===== src/rtl/fwd_hazard_unit_if.sv =====
// Bundle between the ID/EX pipeline control and the forwarding/hazard unit.
// Parameters must match the ones given to fwd_hazard_unit.
interface fwd_hazard_unit_if #(
    parameter int AW    = 5,
    parameter int NSRC  = 2,
    parameter int NFWD  = 2,
    parameter int CNT_W = 16
);
    localparam int SELW = $clog2(NFWD + 1);

    logic [NSRC*AW-1:0]   id_src_i;
    logic [NSRC-1:0]      id_src_vld_i;
    logic [AW-1:0]        ex_rd_i;
    logic                 ex_wb_i;
    logic                 ex_memrd_i;
    logic [NFWD*AW-1:0]   fwd_rd_i;
    logic [NFWD-1:0]      fwd_wb_i;
    logic                 hold_i;
    logic                 flush_i;
    logic                 stall_o;
    logic [NSRC*SELW-1:0] ex_fwd_sel_o;
    logic [CNT_W-1:0]     stall_cnt_o;

    modport slave (
        input  id_src_i, id_src_vld_i, ex_rd_i, ex_wb_i, ex_memrd_i,
               fwd_rd_i, fwd_wb_i, hold_i, flush_i,
        output stall_o, ex_fwd_sel_o, stall_cnt_o
    );

    modport master (
        output id_src_i, id_src_vld_i, ex_rd_i, ex_wb_i, ex_memrd_i,
               fwd_rd_i, fwd_wb_i, hold_i, flush_i,
        input  stall_o, ex_fwd_sel_o, stall_cnt_o
    );
endinterface


===== src/rtl/fwd_hazard_unit.sv =====
// Forwarding select precompute and load-use stall control. Selects are decided
// in ID and registered into ID/EX so EX only muxes.
module fwd_sel_lane #(
    parameter int AW   = 5,
    parameter int NFWD = 2,
    parameter int SELW = 2
) (
    input  logic [AW-1:0]      src,
    input  logic               srcVld,
    input  logic [AW-1:0]      exRd,
    input  logic               exWb,
    input  logic [NFWD*AW-1:0] fwdRd,
    input  logic [NFWD-1:0]    fwdWb,
    output logic [SELW-1:0]    nextSel,
    output logic               exHit
);
    assign exHit = srcVld && exWb && (exRd != '0) && (exRd == src);

    // Walk oldest-to-youngest so the youngest forwardable stage is left standing;
    // the oldest stage has already written the regfile and is skipped.
    always_comb begin
        nextSel = '0;
        for (int k = NFWD - 2; k >= 0; k--) begin
            if (srcVld && fwdWb[k] && (fwdRd[k*AW +: AW] != '0) &&
                (fwdRd[k*AW +: AW] == src))
                nextSel = SELW'(k + 2);
        end
        if (exHit)
            nextSel = SELW'(1);
    end
endmodule

module fwd_hazard_unit #(
    parameter int AW       = 5,
    parameter int NSRC     = 2,
    parameter int NFWD     = 2,
    parameter int LOAD_LAT = 1,
    parameter int CNT_W    = 16
) (
    input  logic            clk_i,
    input  logic            rst_i,
    fwd_hazard_unit_if.slave bus
);
    localparam int SELW = $clog2(NFWD + 1);
    localparam int LCW  = (LOAD_LAT > 1) ? $clog2(LOAD_LAT) : 1;

    typedef enum logic {IDLE, STALL} state_t;

    state_t                     state, stateNxt;
    logic [LCW-1:0]             cnt, cntNxt;
    logic [NSRC-1:0][SELW-1:0]  nextSel;
    logic [NSRC-1:0][SELW-1:0]  selQ;
    logic [NSRC-1:0]            exHit;
    logic                       loadHaz;
    logic                       stall;
    logic [CNT_W-1:0]           stallCnt;

    for (genvar j = 0; j < NSRC; j++) begin : gLane
        fwd_sel_lane #(.AW(AW), .NFWD(NFWD), .SELW(SELW)) uLane (
            .src     (bus.id_src_i[j*AW +: AW]),
            .srcVld  (bus.id_src_vld_i[j]),
            .exRd    (bus.ex_rd_i),
            .exWb    (bus.ex_wb_i),
            .fwdRd   (bus.fwd_rd_i),
            .fwdWb   (bus.fwd_wb_i),
            .nextSel (nextSel[j]),
            .exHit   (exHit[j])
        );
    end

    assign loadHaz = bus.ex_memrd_i && (|exHit);

    always_comb begin
        stall = 1'b0;
        if (rst_i && !bus.flush_i)
            stall = (state == STALL) ? 1'b1 : loadHaz;
    end

    always_comb begin
        stateNxt = state;
        cntNxt   = cnt;
        if (bus.flush_i) begin
            stateNxt = IDLE;
            cntNxt   = '0;
        end else if (!bus.hold_i) begin
            case (state)
                IDLE: begin
                    if (loadHaz && (LOAD_LAT > 1)) begin
                        stateNxt = STALL;
                        cntNxt   = LCW'(LOAD_LAT - 1);
                    end
                end
                STALL: begin
                    if (cnt == LCW'(1)) begin
                        stateNxt = IDLE;
                        cntNxt   = '0;
                    end else begin
                        cntNxt = cnt - LCW'(1);
                    end
                end
                default: begin
                    stateNxt = IDLE;
                    cntNxt   = '0;
                end
            endcase
        end
    end

    always_ff @(posedge clk_i) begin
        if (!rst_i) begin
            state <= IDLE;
            cnt   <= '0;
        end else begin
            state <= stateNxt;
            cnt   <= cntNxt;
        end
    end

    // Stalled ID instruction is not issued, so EX gets a bubble with select 0.
    always_ff @(posedge clk_i) begin
        if (!rst_i || bus.flush_i)
            selQ <= '0;
        else if (!bus.hold_i)
            selQ <= stall ? '0 : nextSel;
    end

    always_ff @(posedge clk_i) begin
        if (!rst_i)
            stallCnt <= '0;
        else if (stall && !bus.hold_i && (stallCnt != '1))
            stallCnt <= stallCnt + CNT_W'(1);
    end

    assign bus.stall_o      = stall;
    assign bus.ex_fwd_sel_o = selQ;
    assign bus.stall_cnt_o  = stallCnt;
endmodule


===== src/flat_wrapper.sv =====
// flat-port wrapper written by rule: the top's interface ports become plain ports
module fwd_hazard_unit_flat 
#(
    parameter int AW       = 5,
    parameter int NSRC     = 2,
    parameter int NFWD     = 2,
    parameter int LOAD_LAT = 1,
    parameter int CNT_W    = 16
)
  (clk_i, rst_i, bus_id_src_i, bus_id_src_vld_i, bus_ex_rd_i, bus_ex_wb_i, bus_ex_memrd_i, bus_fwd_rd_i, bus_fwd_wb_i, bus_hold_i, bus_flush_i, bus_stall_o, bus_ex_fwd_sel_o, bus_stall_cnt_o);
  fwd_hazard_unit_if #(.AW(AW), .NSRC(NSRC), .NFWD(NFWD), .CNT_W(CNT_W)) bus_i ();
  input  logic clk_i;
  input  logic rst_i;
  input wire logic [$bits(bus_i.id_src_i)-1:0] bus_id_src_i;
  input wire logic [$bits(bus_i.id_src_vld_i)-1:0] bus_id_src_vld_i;
  input wire logic [$bits(bus_i.ex_rd_i)-1:0] bus_ex_rd_i;
  input wire logic [$bits(bus_i.ex_wb_i)-1:0] bus_ex_wb_i;
  input wire logic [$bits(bus_i.ex_memrd_i)-1:0] bus_ex_memrd_i;
  input wire logic [$bits(bus_i.fwd_rd_i)-1:0] bus_fwd_rd_i;
  input wire logic [$bits(bus_i.fwd_wb_i)-1:0] bus_fwd_wb_i;
  input wire logic [$bits(bus_i.hold_i)-1:0] bus_hold_i;
  input wire logic [$bits(bus_i.flush_i)-1:0] bus_flush_i;
  output wire logic [$bits(bus_i.stall_o)-1:0] bus_stall_o;
  output wire logic [$bits(bus_i.ex_fwd_sel_o)-1:0] bus_ex_fwd_sel_o;
  output wire logic [$bits(bus_i.stall_cnt_o)-1:0] bus_stall_cnt_o;
  assign bus_i.id_src_i = bus_id_src_i;
  assign bus_i.id_src_vld_i = bus_id_src_vld_i;
  assign bus_i.ex_rd_i = bus_ex_rd_i;
  assign bus_i.ex_wb_i = bus_ex_wb_i;
  assign bus_i.ex_memrd_i = bus_ex_memrd_i;
  assign bus_i.fwd_rd_i = bus_fwd_rd_i;
  assign bus_i.fwd_wb_i = bus_fwd_wb_i;
  assign bus_i.hold_i = bus_hold_i;
  assign bus_i.flush_i = bus_flush_i;
  assign bus_stall_o = bus_i.stall_o;
  assign bus_ex_fwd_sel_o = bus_i.ex_fwd_sel_o;
  assign bus_stall_cnt_o = bus_i.stall_cnt_o;
  fwd_hazard_unit #(.AW(AW), .NSRC(NSRC), .NFWD(NFWD), .LOAD_LAT(LOAD_LAT), .CNT_W(CNT_W)) u_core (.clk_i(clk_i), .rst_i(rst_i), .bus(bus_i));
endmodule

===== config.mk =====
export PLATFORM = asap7
export DESIGN_NAME = fwd_hazard_unit_flat
export DESIGN_NICKNAME = d
export VERILOG_FILES = /design/src/rtl/fwd_hazard_unit_if.sv /design/src/rtl/fwd_hazard_unit.sv /design/src/flat_wrapper.sv
export SDC_FILE = /design/constraint.sdc
export NUM_CORES = 1
export LEC_CHECK = 0
export BUFFER_PORTS_ARGS = -buffer_cell BUFx2_ASAP7_75t_R
export CORE_UTILIZATION = 30
export CORNER = TC
export DETAILED_ROUTE_END_ITERATION = 10
export GPL_TIMING_DRIVEN = 0
export PLACE_DENSITY_LB_ADDON = 0.15
export SLEW_MARGIN = 10
export SYNTH_ARGS = -nofsm -noshare
export SYNTH_HDL_FRONTEND = slang
export SYNTH_SLANG_ARGS = --single-unit

===== constraint.sdc =====
# times in ps, capacitances in fF
create_clock -name clk_i -period 430 [get_ports clk_i]
set_clock_uncertainty 20 [all_clocks]
set_input_delay 64.5 -clock clk_i [delete_from_list [all_inputs] [get_ports clk_i]]
set_output_delay 64.5 -clock clk_i [all_outputs]
set_load 5 [all_outputs]

Word-level counts from Yosys, hierarchy flattened
Cells that the tools add are included.
{ "word_totals": {"regBits": 22, "in_bits": 35, "output_inout_bits": 21, "wordCells": 49} }
{ "op_classes": {"n_addsub": 2, "n_eq_ne": 5, "mux": 10, "bitwise": 2, "reduce_logical": 25} }
{ "ops": {"columns": ["op", "count"], "rows": [
  ["5-bit equality test", 4],
  ["16-bit by 1-bit adder with 16-bit output, second input constant", 1],
  ["1-bit logical AND", 16],
  ["16-bit inequality test, second input constant", 1],
  ["5-bit nonzero test", 2],
  ["2-bit two-way mux", 4],
  ["1-bit two-way mux", 5],
  ["4-bit two-way mux", 1],
  ["2-bit OR reduction", 2],
  ["1-bit logical NOT", 3],
  ["1-bit NOT", 2],
  ["2-bit AND reduction", 1],
  ["1-bit logical OR", 1],
  ["1-bit subtractor, second input constant", 1]
]} }

Longest topological paths before layout
Gate-level depths: netlist of the first run.
{ "depth": {"word_depth": 9, "ltp_mapped": 8, "depth_no_buf": 6} }

Modules after synthesis
Synthesis of the first run repeated with hierarchy kept, for this count alone.
{ "hier_totals": {"cells_unflattened": 173, "hier_area_um2": 21.841} }
{ "by_module_without_submodules": {"columns": ["module", "instances", "cells_per_inst", "area_each_um2", "seq_area_each_um2"], "rows": [
  ["fwd_hazard_unit", 1, 127, 16.388, 6.415],
  ["fwd_sel_lane", 2, 23, 2.726, 0.000]
]} }

Worst setup path before layout of the first run
Ideal clock, no wire load.
{ "synth_timing": {"kind": "input to output", "startpoint": "input port bus_ex_rd_i[0]", "endpoint": "output port bus_stall_o", "arrival_ps": 244.1, "t_required_ps": 345.5, "slack_ps": 101.4, "stages": 7, "n_path_buf": 1, "cell_sequence": "XNOR2x2 > AND4x1 > AO32x1 > AO21x1 > BUFx2 > NAND2x1 > INVx1"} }
{ "synth_via": {"elab_chain_len": 7, "elab_cells_between_ends": 11, "classes_between": "eq/ne (2); mux (2); reduce/logical (7)"} }
{ "synth_rtl": {"columns": ["item", "line_no", "rtl"], "rows": [
  ["from (decl)", "flat_wrapper.sv:16", "input wire logic [$bits(bus_i.ex_rd_i)-1:0] bus_ex_rd_i;"],
  ["5-bit nonzero test", "fwd_hazard_unit.sv:17", "assign exHit = srcVld && exWb && (exRd != '0) && (exRd == src);"],
  ["1-bit logical AND (2 in series)", "fwd_hazard_unit.sv:17", null],
  ["2-bit OR reduction (*)", "fwd_hazard_unit.sv:71", "assign loadHaz = bus.ex_memrd_i && (|exHit);"],
  ["1-bit logical AND (*)", "fwd_hazard_unit.sv:71", null],
  ["1-bit two-way mux (*)", "fwd_hazard_unit.sv:76", "stall = (state == STALL) ? 1'b1 : loadHaz;"],
  ["1-bit two-way mux (*)", "fwd_hazard_unit.sv:75", "if (rst_i && !bus.flush_i)"],
  ["to (decl)", "flat_wrapper.sv:23", "output wire logic [$bits(bus_i.stall_o)-1:0] bus_stall_o;"]
]} }
Every way passes the cells marked *; elsewhere a longest branch is shown, timed or not.

Worst setup path after layout of the first run
{ "layout_timing": {"startpoint": "input port bus_ex_rd_i[3]", "endpoint": "output port bus_stall_o"} }
The elaborated chain is that of the path after synthesis.

==> results of run 1 <==
[path summary, 6_finish.rpt]
kind	startpoint	endpoint	slack, ps	depth (start not counted)
max	bus_ex_rd_i[3]	bus_stall_o	56	9
min	bus_hold_i	u_core.cnt	21	3
max reg2reg	u_core.bus.stall_cnt_o[9]	u_core.bus.stall_cnt_o[7]	86	6
min reg2reg	u_core.bus.stall_cnt_o[9]	u_core.bus.stall_cnt_o[9]	35	1
[stage by stage]
| stage | util (%) | setup slack, ps |
|---|---|---|
| after detailed placement | 37.9 | 55.3 |
| after floorplan | - | 101 |
| after global routing | 38.3 | 48.6 |
| after CTS | 38.3 | 55.3 |
| final | 38.3 | 56.3 |
| after global placement | 37.9 | 55.7 |
[tightest hold or removal path, cell delays in order]
cell	delay, ps
BUFx2	21
OAI21x1	10
AND3x1	17
[state kept, by name, indices dropped and copies added, names as in the netlist]
| name | flops |
|---|---|
| u_core.bus.ex_fwd_sel_o | 4 |
| u_core.cnt | 1 |
| u_core.state | 1 |
| u_core.bus.stall_cnt_o | 16 |
[cell families after synthesis]
group / Yosys count / synth area share (%)
AO/OA/AOI/OAI: 30 / 14.5
XOR/XNOR: 20 / 14.9
buffers and inverters: 37 / 8.81
AND/OR/NAND/NOR: 70 / 31.9
flip-flops: 22 / 29.8
[layer usage]
layer | wire [µm] | vias to the layer above | global-route usage, %
M1 | - | 729 | -
M2 | 188 | 909 | 10.7
M3 | 230 | 91 | 11.5
M4 | 51 | 23 | 2.53
M5 | 19 | 0 | 2.03
M6 | 0 | 0 | 0
M7 | 0 | - | 0
[power groups by stage]
| stage | combinational (mW) | sequential [mW] | clock, mW |
|---|---|---|---|
| detailed placement | 0.0216 | 0.0628 | 0 |
| CTS | 0.0216 | 0.0600 | 0.0289 |
| global placement | 0.0215 | 0.0628 | 0 |
| floorplan | 0.0141 | 0.0628 | 0 |
| finish | 0.0215 | 0.0600 | 0.0284 |
| global route | 0.0225 | 0.0600 | 0.0310 |
[cell usage in the layout (no fill, tap or decap), drive strengths merged]
cell type and count:
NAND3 2, OR4 6, NOR2 2, XNOR2 10
OAI21 2, AO21 15, DFFHQN 22, AND3 17
AOI21 3, OAI22 2, AND4 9, XOR2 10
OA211 5, OR3 3, AND2 9, AO32 3
NAND2 11, INV 30, AND5 5, OR5 6
BUF 58
[final cells by class]
| type | instances | area (µm²) | area share (%) |
|---|---|---|---|
| inverter | 29 | 1.27 | 4.69 |
| clock inverter | 1 | 0.0729 | 0.270 |
| multi-input combinational | 120 | 13.2 | 48.8 |
| tap | 62 | 1.81 | 6.69 |
| clock buffer | 3 | 0.219 | 0.809 |
| timing repair buffer | 47 | 3.43 | 12.7 |
| sequential | 22 | 6.42 | 23.7 |
| buffer | 8 | 0.627 | 2.32 |
==> results.py, run 1 <==
metrics = {
    "place": {
        "portBuffers": 47,
        "place_area_um2": 26.7,
        "dp.cells": 288,
        "place_congestion": 0.550,
        "dp_hpwl_um": 409,
    },
    "clock_network": {
        "cts_buffers": 3,
        "cts.sinks": 22,
        "clkLatencyLatePin_ps": 51,
        "hold_buffers": 0,
        "clk_pin_slew_worst_paths_ps": 43,
        "cts_tree": "built",
        "post-cts-setup-buffers": 0,
        "root_buffer": "BUFx2",
        "cts.repair.resized": 0,
        "htree_levels": 1,
        "cts_buffer_depth": 2,
    },
    "yosys": {
        "synth_cell_types": 25,
        "ys.warnings.count": 1,
        "yosys-top-cells-area": "DFFHQNx1, XNOR2x2, XOR2x2",
        "yosys.area.top_type": "DFFHQNx1",
        "syn_inst": 179,
        "yosysSeqAreaShare_pct": 29.8,
        "post_synth_most_frequent_cells": "INVx1, DFFHQNx1, AND3x1, AO21x1, NAND2x1",
        "yosysTopAreaCellShare_pct": 29.8,
        "syn_nets": 214,
        "synthesis.area_um2": 21.5,
        "synth.most_common_cell": "INVx1",
        "synth-seq-cells": 22,
        "avgSynthCellArea_um2": 0.120,
        "ys.flop_type": "DFFHQNx1",
        "postSynth.asyncResetShare_pct": 0,
    },
    "floorplan": {
        "dieArea_um2": 110,
        "core.rowCount": 31,
        "start_util_pct": 30.5,
        "die_w_um": 10.5,
        "ioPinCount": 56,
        "die_h_um": 10.5,
        "core_um2": 70.5,
    },
    "setup_path": {
        "cpLargestDelayFamily": "buffers and inverters",
        "critPathBufInv": 4,
        "crit_chain": "BUFx2 -> XNOR2x2 -> AND4x1 -> AO32x1 -> AO21x1 -> BUFx2 -> NAND2x1 -> INVx1 -> BUFx2",
        "crit_slowest_cell": "AND4x1",
        "crit_type": "input pin to output port",
        "arrival_ps": 289,
        "cp_common_cell": "BUFx2",
        "end_kind": "output port",
        "start_kind": "input pin",
        "required_ps": 346,
        "cpPeakStageDelay_ps": 33,
        "crit_fanout": 9,
    },
    "pwr": {
        "p_clk_share_pct": 25.9,
        "ir_drop_mv": 0.816,
        "p_switching_mw": 0.0293,
        "p_seq_share_pct": 54.6,
        "power.leakage_nw": 23.7,
        "power_density_nw_per_um2": 4070,
        "combinationalPowerShare_pct": 19.6,
        "power_mw": 0.110,
        "swShare_pct": 26.7,
        "internal-power_mw": 0.0805,
    },
    "cells_and_area": {
        "fin_area_um2": 27.0,
        "finalNetCount": 266,
        "area.growth.synth_to_final_pct": 25.7,
        "fillCellCount": 404,
        "drive_above_1_share_pct": 42.2,
        "finalNonFillerCells": 292,
        "diodes": 0,
    },
    "global_route": {
        "grt_overflow": 0,
        "grt_first_pass_wirelength_um": 784,
        "grt_use_total_pct": 5.50,
        "grt_max_degree": 14,
        "grt_pass1_vias": 1777,
    },
    "sta": {
        "finalSetupViolCount": 0,
        "finalSetupTns_ps": 0,
        "slew_violations": 0,
        "clock.fmax_mhz": 2680,
        "hold-worst-slack_ps": 21.4,
        "period_share_pct": 86.9,
        "rsz0062_at_grt": "no",
        "fin_crit_ps": 374,
        "worst_pin_slew_ps": 87.3,
        "maxSlewHeadroom_pct": 72.7,
        "finalHoldViolations": 0,
    },
    "routing": {
        "wl_per_cell_um": 1.67,
        "routed_wl_um": 489,
        "via_per_inst": 6.00,
        "firstDrtPassIters": 4,
        "drt_iter0_drc": 21,
        "drtAntennaViolNets": 0,
        "dr_total_vias": 1752,
        "drc": 0,
    },
    "status": {
        "status": "complete, no violations",
    },
    "flow_run": {
        "cap_viol_max_count": 0,
    },
    "min_path": {
        "hp-class": "input pin to register",
    },
}
(Power assumes the default switching activity.)
==> inputs of run 2 (changes only) <==
--- a/config.mk
+++ b/config.mk
@@ -6,6 +6,7 @@
 export NUM_CORES = 1
 export LEC_CHECK = 0
 export BUFFER_PORTS_ARGS = -buffer_cell BUFx2_ASAP7_75t_R
+export CORE_MARGIN = 1.2
 export CORE_UTILIZATION = 30
 export CORNER = TC
 export DETAILED_ROUTE_END_ITERATION = 10
==> results.py, run 2 (synthesized netlist as in run 1, its figures left out) <==
metrics = {
    "min_path": {
        "hp-class": "input pin to register",
    },
    "cells_and_area": {
        "area.growth.synth_to_final_pct": 25.1,
        "drive_above_1_share_pct": 41.9,
        "fillCellCount": 361,
        "diodes": 0,
        "layout_commonest_cell": "BUFx2",
        "layout_common_cells": "BUFx2, INVx1, DFFHQNx1",
        "largest_register_ffs": 16,
        "finalNetCount": 266,
        "finalNonFillerCells": 289,
    },
    "setup_path": {
        "crit_slowest_cell": "AND4x1",
        "crit_type": "input pin to output port",
        "crit_chain": "BUFx2 -> XNOR2x2 -> AND4x1 -> AO32x1 -> AO21x1 -> BUFx2 -> NAND2x1 -> INVx1 -> BUFx2",
        "end_kind": "output port",
        "arrival_ps": 287,
        "cp_common_cell": "BUFx2",
        "cpPeakStageDelay_ps": 33,
        "crit_fanout": 9,
        "required_ps": 346,
        "start_kind": "input pin",
        "rrSetupSlack_ps": 90,
    },
    "sta": {
        "worst_pin_slew_ps": 86.5,
        "clock.fmax_mhz": 2690,
        "finalSetupTns_ps": 0,
        "fin_crit_ps": 372,
        "maxSlewHeadroom_pct": 73.0,
        "rsz0062_at_grt": "no",
        "period_share_pct": 86.5,
        "finalSetupViolCount": 0,
        "slew_violations": 0,
        "finalHoldViolations": 0,
    },
    "routing": {
        "drt_iter0_drc": 26,
        "drtAntennaViolNets": 0,
        "dr.max_layer_used": "M5",
        "firstDrtPassIters": 2,
        "dr_total_vias": 1737,
        "wl_per_cell_um": 1.70,
        "via_per_inst": 6.01,
        "routed_wl_um": 492,
        "wl_m3_um": 224,
        "wl_m4_um": 51,
        "wirelength_m2_um": 193,
        "drc": 0,
    },
    "global_route": {
        "grt_pass1_vias": 1814,
        "grt_use_total_pct": 5.03,
        "grt_max_degree": 12,
        "grt_first_pass_wirelength_um": 794,
        "grt_overflow": 0,
    },
    "floorplan": {
        "start_util_pct": 31.5,
        "ioPinCount": 56,
        "core.rowCount": 30,
        "die_h_um": 10.9,
        "core_um2": 68.2,
        "dieArea_um2": 118,
        "die_w_um": 10.9,
    },
    "pwr": {
        "combinationalPowerShare_pct": 20.1,
        "power_density_nw_per_um2": 3970,
        "p_seq_share_pct": 56.2,
        "internal-power_mw": 0.0797,
        "p_clk_share_pct": 23.7,
        "p_switching_mw": 0.0271,
        "power_mw": 0.107,
        "swShare_pct": 25.4,
        "power.leakage_nw": 23.7,
        "ir_drop_mv": 0.834,
    },
    "clock_network": {
        "cts.repair.resized": 0,
        "post-cts-setup-buffers": 0,
        "cts_buffers": 3,
        "hold_buffers": 0,
        "clkLatencyLatePin_ps": 47,
        "cts_buffer_depth": 2,
        "root_buffer": "BUFx2",
        "cts_tree": "built",
        "cts.sinks": 22,
        "clk_pin_slew_worst_paths_ps": 36,
        "htree_levels": 1,
    },
    "place": {
        "dp.cells": 286,
        "place_congestion": 0.534,
        "portBuffers": 47,
        "dp_hpwl_um": 410,
    },
    "status": {
        "status": "complete, no violations",
    },
    "flow_run": {
        "cap_viol_max_count": 0,
    },
}
## run 2: per-layer routing
layer	vias to the layer above	global-route usage [%]
M7	-	0
M3	90	10.3
M4	22	2.56
M1	728	-
M5	0	2.13
M6	0	0
M2	897	9.54
## run 2: worst max-delay path: cells and delay by family
family	cells	cell delay (ps)
buf+inv	4	90
compound gates	2	52
simple gates	2	50
xor+xnor	1	30
## run 2: final timing paths
| path | startpoint | end | cells after the start |
|---|---|---|---|
| min reg2reg | u_core.bus.stall_cnt_o[9] | u_core.bus.stall_cnt_o[9] | 1 |
| min | bus_hold_i | u_core.cnt | 3 |
| max | bus_ex_rd_i[0] | bus_stall_o | 9 |
| max reg2reg | u_core.bus.stall_cnt_o[9] | u_core.bus.stall_cnt_o[7] | 6 |
## run 2: cell type report
cell class | count | area [µm²] | area share, %
plain buffers | 8 | 0.627 | 2.33
clock buffers | 3 | 0.219 | 0.813
inverters | 29 | 1.27 | 4.72
multi-input cells | 120 | 13.2 | 49.1
repair buffers | 47 | 3.43 | 12.7
flip-flops and latches | 22 | 6.42 | 23.8
well taps | 60 | 1.75 | 6.50
## run 2: through the flow
| step | cell area [µm²] | hold slack, ps | util [%] | setup slack (ps) |
|---|---|---|---|---|
| after floorplan | 21.5 | 34.1 | - | 101 |
| after global placement | 26.7 | 37.7 | 39.1 | 56.8 |
| after detailed placement | 26.7 | 37.2 | 39.1 | 56.9 |
| after CTS | 26.9 | 26.1 | 39.4 | 56.8 |
| after global routing | 26.9 | 24.4 | 39.4 | 49.2 |
| final | 26.9 | 26.5 | 39.4 | 58.1 |
## run 2: power by group through the flow
stage / Clock [mW] / Combinational (mW) / Sequential (mW)
after floorplan: 0 / 0.0141 / 0.0628
after global placement: 0 / 0.0215 / 0.0628
after detailed placement: 0 / 0.0215 / 0.0628
after CTS: 0.0257 / 0.0216 / 0.0600
after global routing: 0.0276 / 0.0226 / 0.0600
final: 0.0253 / 0.0215 / 0.0600
==> inputs of run 3 (changes only) <==
--- a/config.mk
+++ b/config.mk
@@ -15,4 +15,6 @@
 export SLEW_MARGIN = 10
 export SYNTH_ARGS = -nofsm -noshare
 export SYNTH_HDL_FRONTEND = slang
+export SYNTH_HIERARCHICAL = 1
+export SYNTH_MINIMUM_KEEP_SIZE = 0
 export SYNTH_SLANG_ARGS = --single-unit
==> results.py, run 3 <==
metrics = {
    "pwr": {
        "p_clk_share_pct": 27.5,
        "internal-power_mw": 0.0822,
        "combinationalPowerShare_pct": 17.9,
        "p_switching_mw": 0.0277,
        "p_seq_share_pct": 54.6,
        "swShare_pct": 25.2,
        "power_mw": 0.110,
        "ir_drop_mv": 1.41,
        "power_density_nw_per_um2": 4000,
        "power.leakage_nw": 25.2,
    },
    "cells_and_area": {
        "area.growth.synth_to_final_pct": 25.8,
        "fin_area_um2": 27.5,
        "layout_common_cells": "BUFx2, INVx1, DFFHQNx1",
        "drive_above_1_share_pct": 44.0,
        "finalNetCount": 261,
        "largest_register_ffs": 16,
        "layout_commonest_cell": "BUFx2",
        "diodes": 0,
    },
    "sta": {
        "rsz0062_at_grt": "no",
        "maxSlewHeadroom_pct": 82.4,
        "worst_pin_slew_ps": 56.2,
        "finalSetupViolCount": 0,
        "fin_crit_ps": 390,
        "period_share_pct": 90.8,
        "clock.fmax_mhz": 2560,
        "slew_violations": 0,
        "finalSetupTns_ps": 0,
        "hold-worst-slack_ps": 28.6,
        "finalHoldViolations": 0,
        "worst_slack_ps": 39.6,
    },
    "yosys": {
        "yosys.area.top_type": "DFFHQNx1",
        "synthesis.area_um2": 21.8,
        "yosysSeqAreaShare_pct": 29.4,
        "avgSynthCellArea_um2": 0.126,
        "postSynth.asyncResetShare_pct": 0,
        "yosys-top-cells-area": "DFFHQNx1, OAI21x1, OR4x1",
        "ys.warnings.count": 35,
        "post_synth_most_frequent_cells": "INVx1, DFFHQNx1, OAI21x1, OR4x1, OR3x1",
        "synth.most_common_cell": "INVx1",
        "synth_cell_types": 27,
        "syn_inst": 173,
        "yosysTopAreaCellShare_pct": 29.4,
        "ys.flop_type": "DFFHQNx1",
        "synth-seq-cells": 22,
        "syn_nets": 208,
    },
    "min_path": {
        "hp-class": "input pin to register",
    },
    "routing": {
        "drt_iter0_drc": 16,
        "dr_total_vias": 1691,
        "wl_per_cell_um": 1.60,
        "via_per_inst": 5.89,
        "drtAntennaViolNets": 0,
        "routed_wl_um": 460,
        "drc": 0,
        "firstDrtPassIters": 2,
    },
    "setup_path": {
        "arrival_ps": 306,
        "start_kind": "input pin",
        "crit_type": "input pin to output port",
        "required_ps": 346,
        "crit_fanout": 10,
        "end_kind": "output port",
    },
    "place": {
        "place_area_um2": 27.1,
        "dp_hpwl_um": 386,
        "place_ws_ps": 28.9,
        "place_congestion": 0.532,
        "portBuffers": 48,
    },
    "clock_network": {
        "clkLatencyLatePin_ps": 49,
        "htree_levels": 1,
        "hold_buffers": 0,
        "root_buffer": "BUFx2",
        "post-cts-setup-buffers": 0,
        "clk_pin_slew_worst_paths_ps": 40,
        "cts_buffers": 3,
        "cts.sinks": 22,
        "cts_buffer_depth": 2,
        "cts.repair.resized": 0,
        "cts_tree": "built",
    },
    "global_route": {
        "grt_max_degree": 13,
        "grt_use_total_pct": 4.74,
        "grt_overflow": 0,
        "grt_pass1_vias": 1634,
        "grt_first_pass_wirelength_um": 743,
    },
    "floorplan": {
        "die_h_um": 10.9,
        "core.rowCount": 31,
        "core_um2": 71.0,
        "die_w_um": 10.9,
        "dieArea_um2": 120,
        "ioPinCount": 56,
        "start_util_pct": 30.8,
    },
    "status": {
        "status": "complete, no violations",
    },
    "flow_run": {
        "cap_viol_max_count": 0,
    },
}
-- run 3: cell type report --
| cell class | count | area [µm²] |
|---|---|---|
| inverter | 27 | 1.18 |
| timing repair buffer | 48 | 3.50 |
| clock buffer | 4 | 0.335 |
| tap | 62 | 1.81 |
| multi-input combinational | 115 | 13.4 |
| fill | 384 | 43.5 |
| buffer | 9 | 0.802 |
| sequential | 22 | 6.42 |
-- run 3: cell families after synthesis --
| family | count (synthesis) | share of synthesized area [%] |
|---|---|---|
| xor+xnor | 16 | 12.1 |
| buf+inv | 36 | 9.08 |
| flops | 22 | 29.4 |
| compound gates | 42 | 22.5 |
| simple gates | 57 | 26.9 |
-- run 3: through the flow --
step                utilization, %  instances
global route                  38.7        287
floorplan                        -        173
global placement              38.3        283
detailed placement            38.3        283
CTS                           38.7        287
finish                        38.7        287
-- run 3: worst paths after layout --
check                                          startpoint                         end  slack [ps]  depth (start not counted)
worst min register to register  u_core/bus.stall_cnt_o[8]   u_core/bus.stall_cnt_o[8]          42                          1
worst max-delay path                       bus_ex_rd_i[3]                 bus_stall_o          40                          9
worst min-delay path                                rst_i  u_core/bus.stall_cnt_o[10]          29                          3
worst max register to register  u_core/bus.stall_cnt_o[0]   u_core/bus.stall_cnt_o[4]          96                          6
-- run 3: power groups by stage --
stage / registers, mW / logic [mW] / clock network [mW]
after floorplan: 0.0628 / 0.0115 / 0
after CTS: 0.0600 / 0.0199 / 0.0311
after global placement: 0.0628 / 0.0199 / 0
after global routing: 0.0600 / 0.0207 / 0.0330
after detailed placement: 0.0628 / 0.0198 / 0
final: 0.0600 / 0.0197 / 0.0302
-- run 3: critical path, stage by stage --
cell and delay (ps):
BUFx2 22, XNOR2x1 24, AND3x1 28, AND4x2 45, OAI21x1 17, AO211x2 30
BUFx2 32, INVx1 13, BUFx2 28
-- run 3: layer usage --
| layer | wire, µm | GRT usage [%] |
|---|---|---|
| M4 | 43 | 2.45 |
| M7 | 0 | 0 |
| M2 | 187 | 10.5 |
| M5 | 35 | 2.26 |
| M6 | 0 | 0 |
| M3 | 192 | 8.16 |
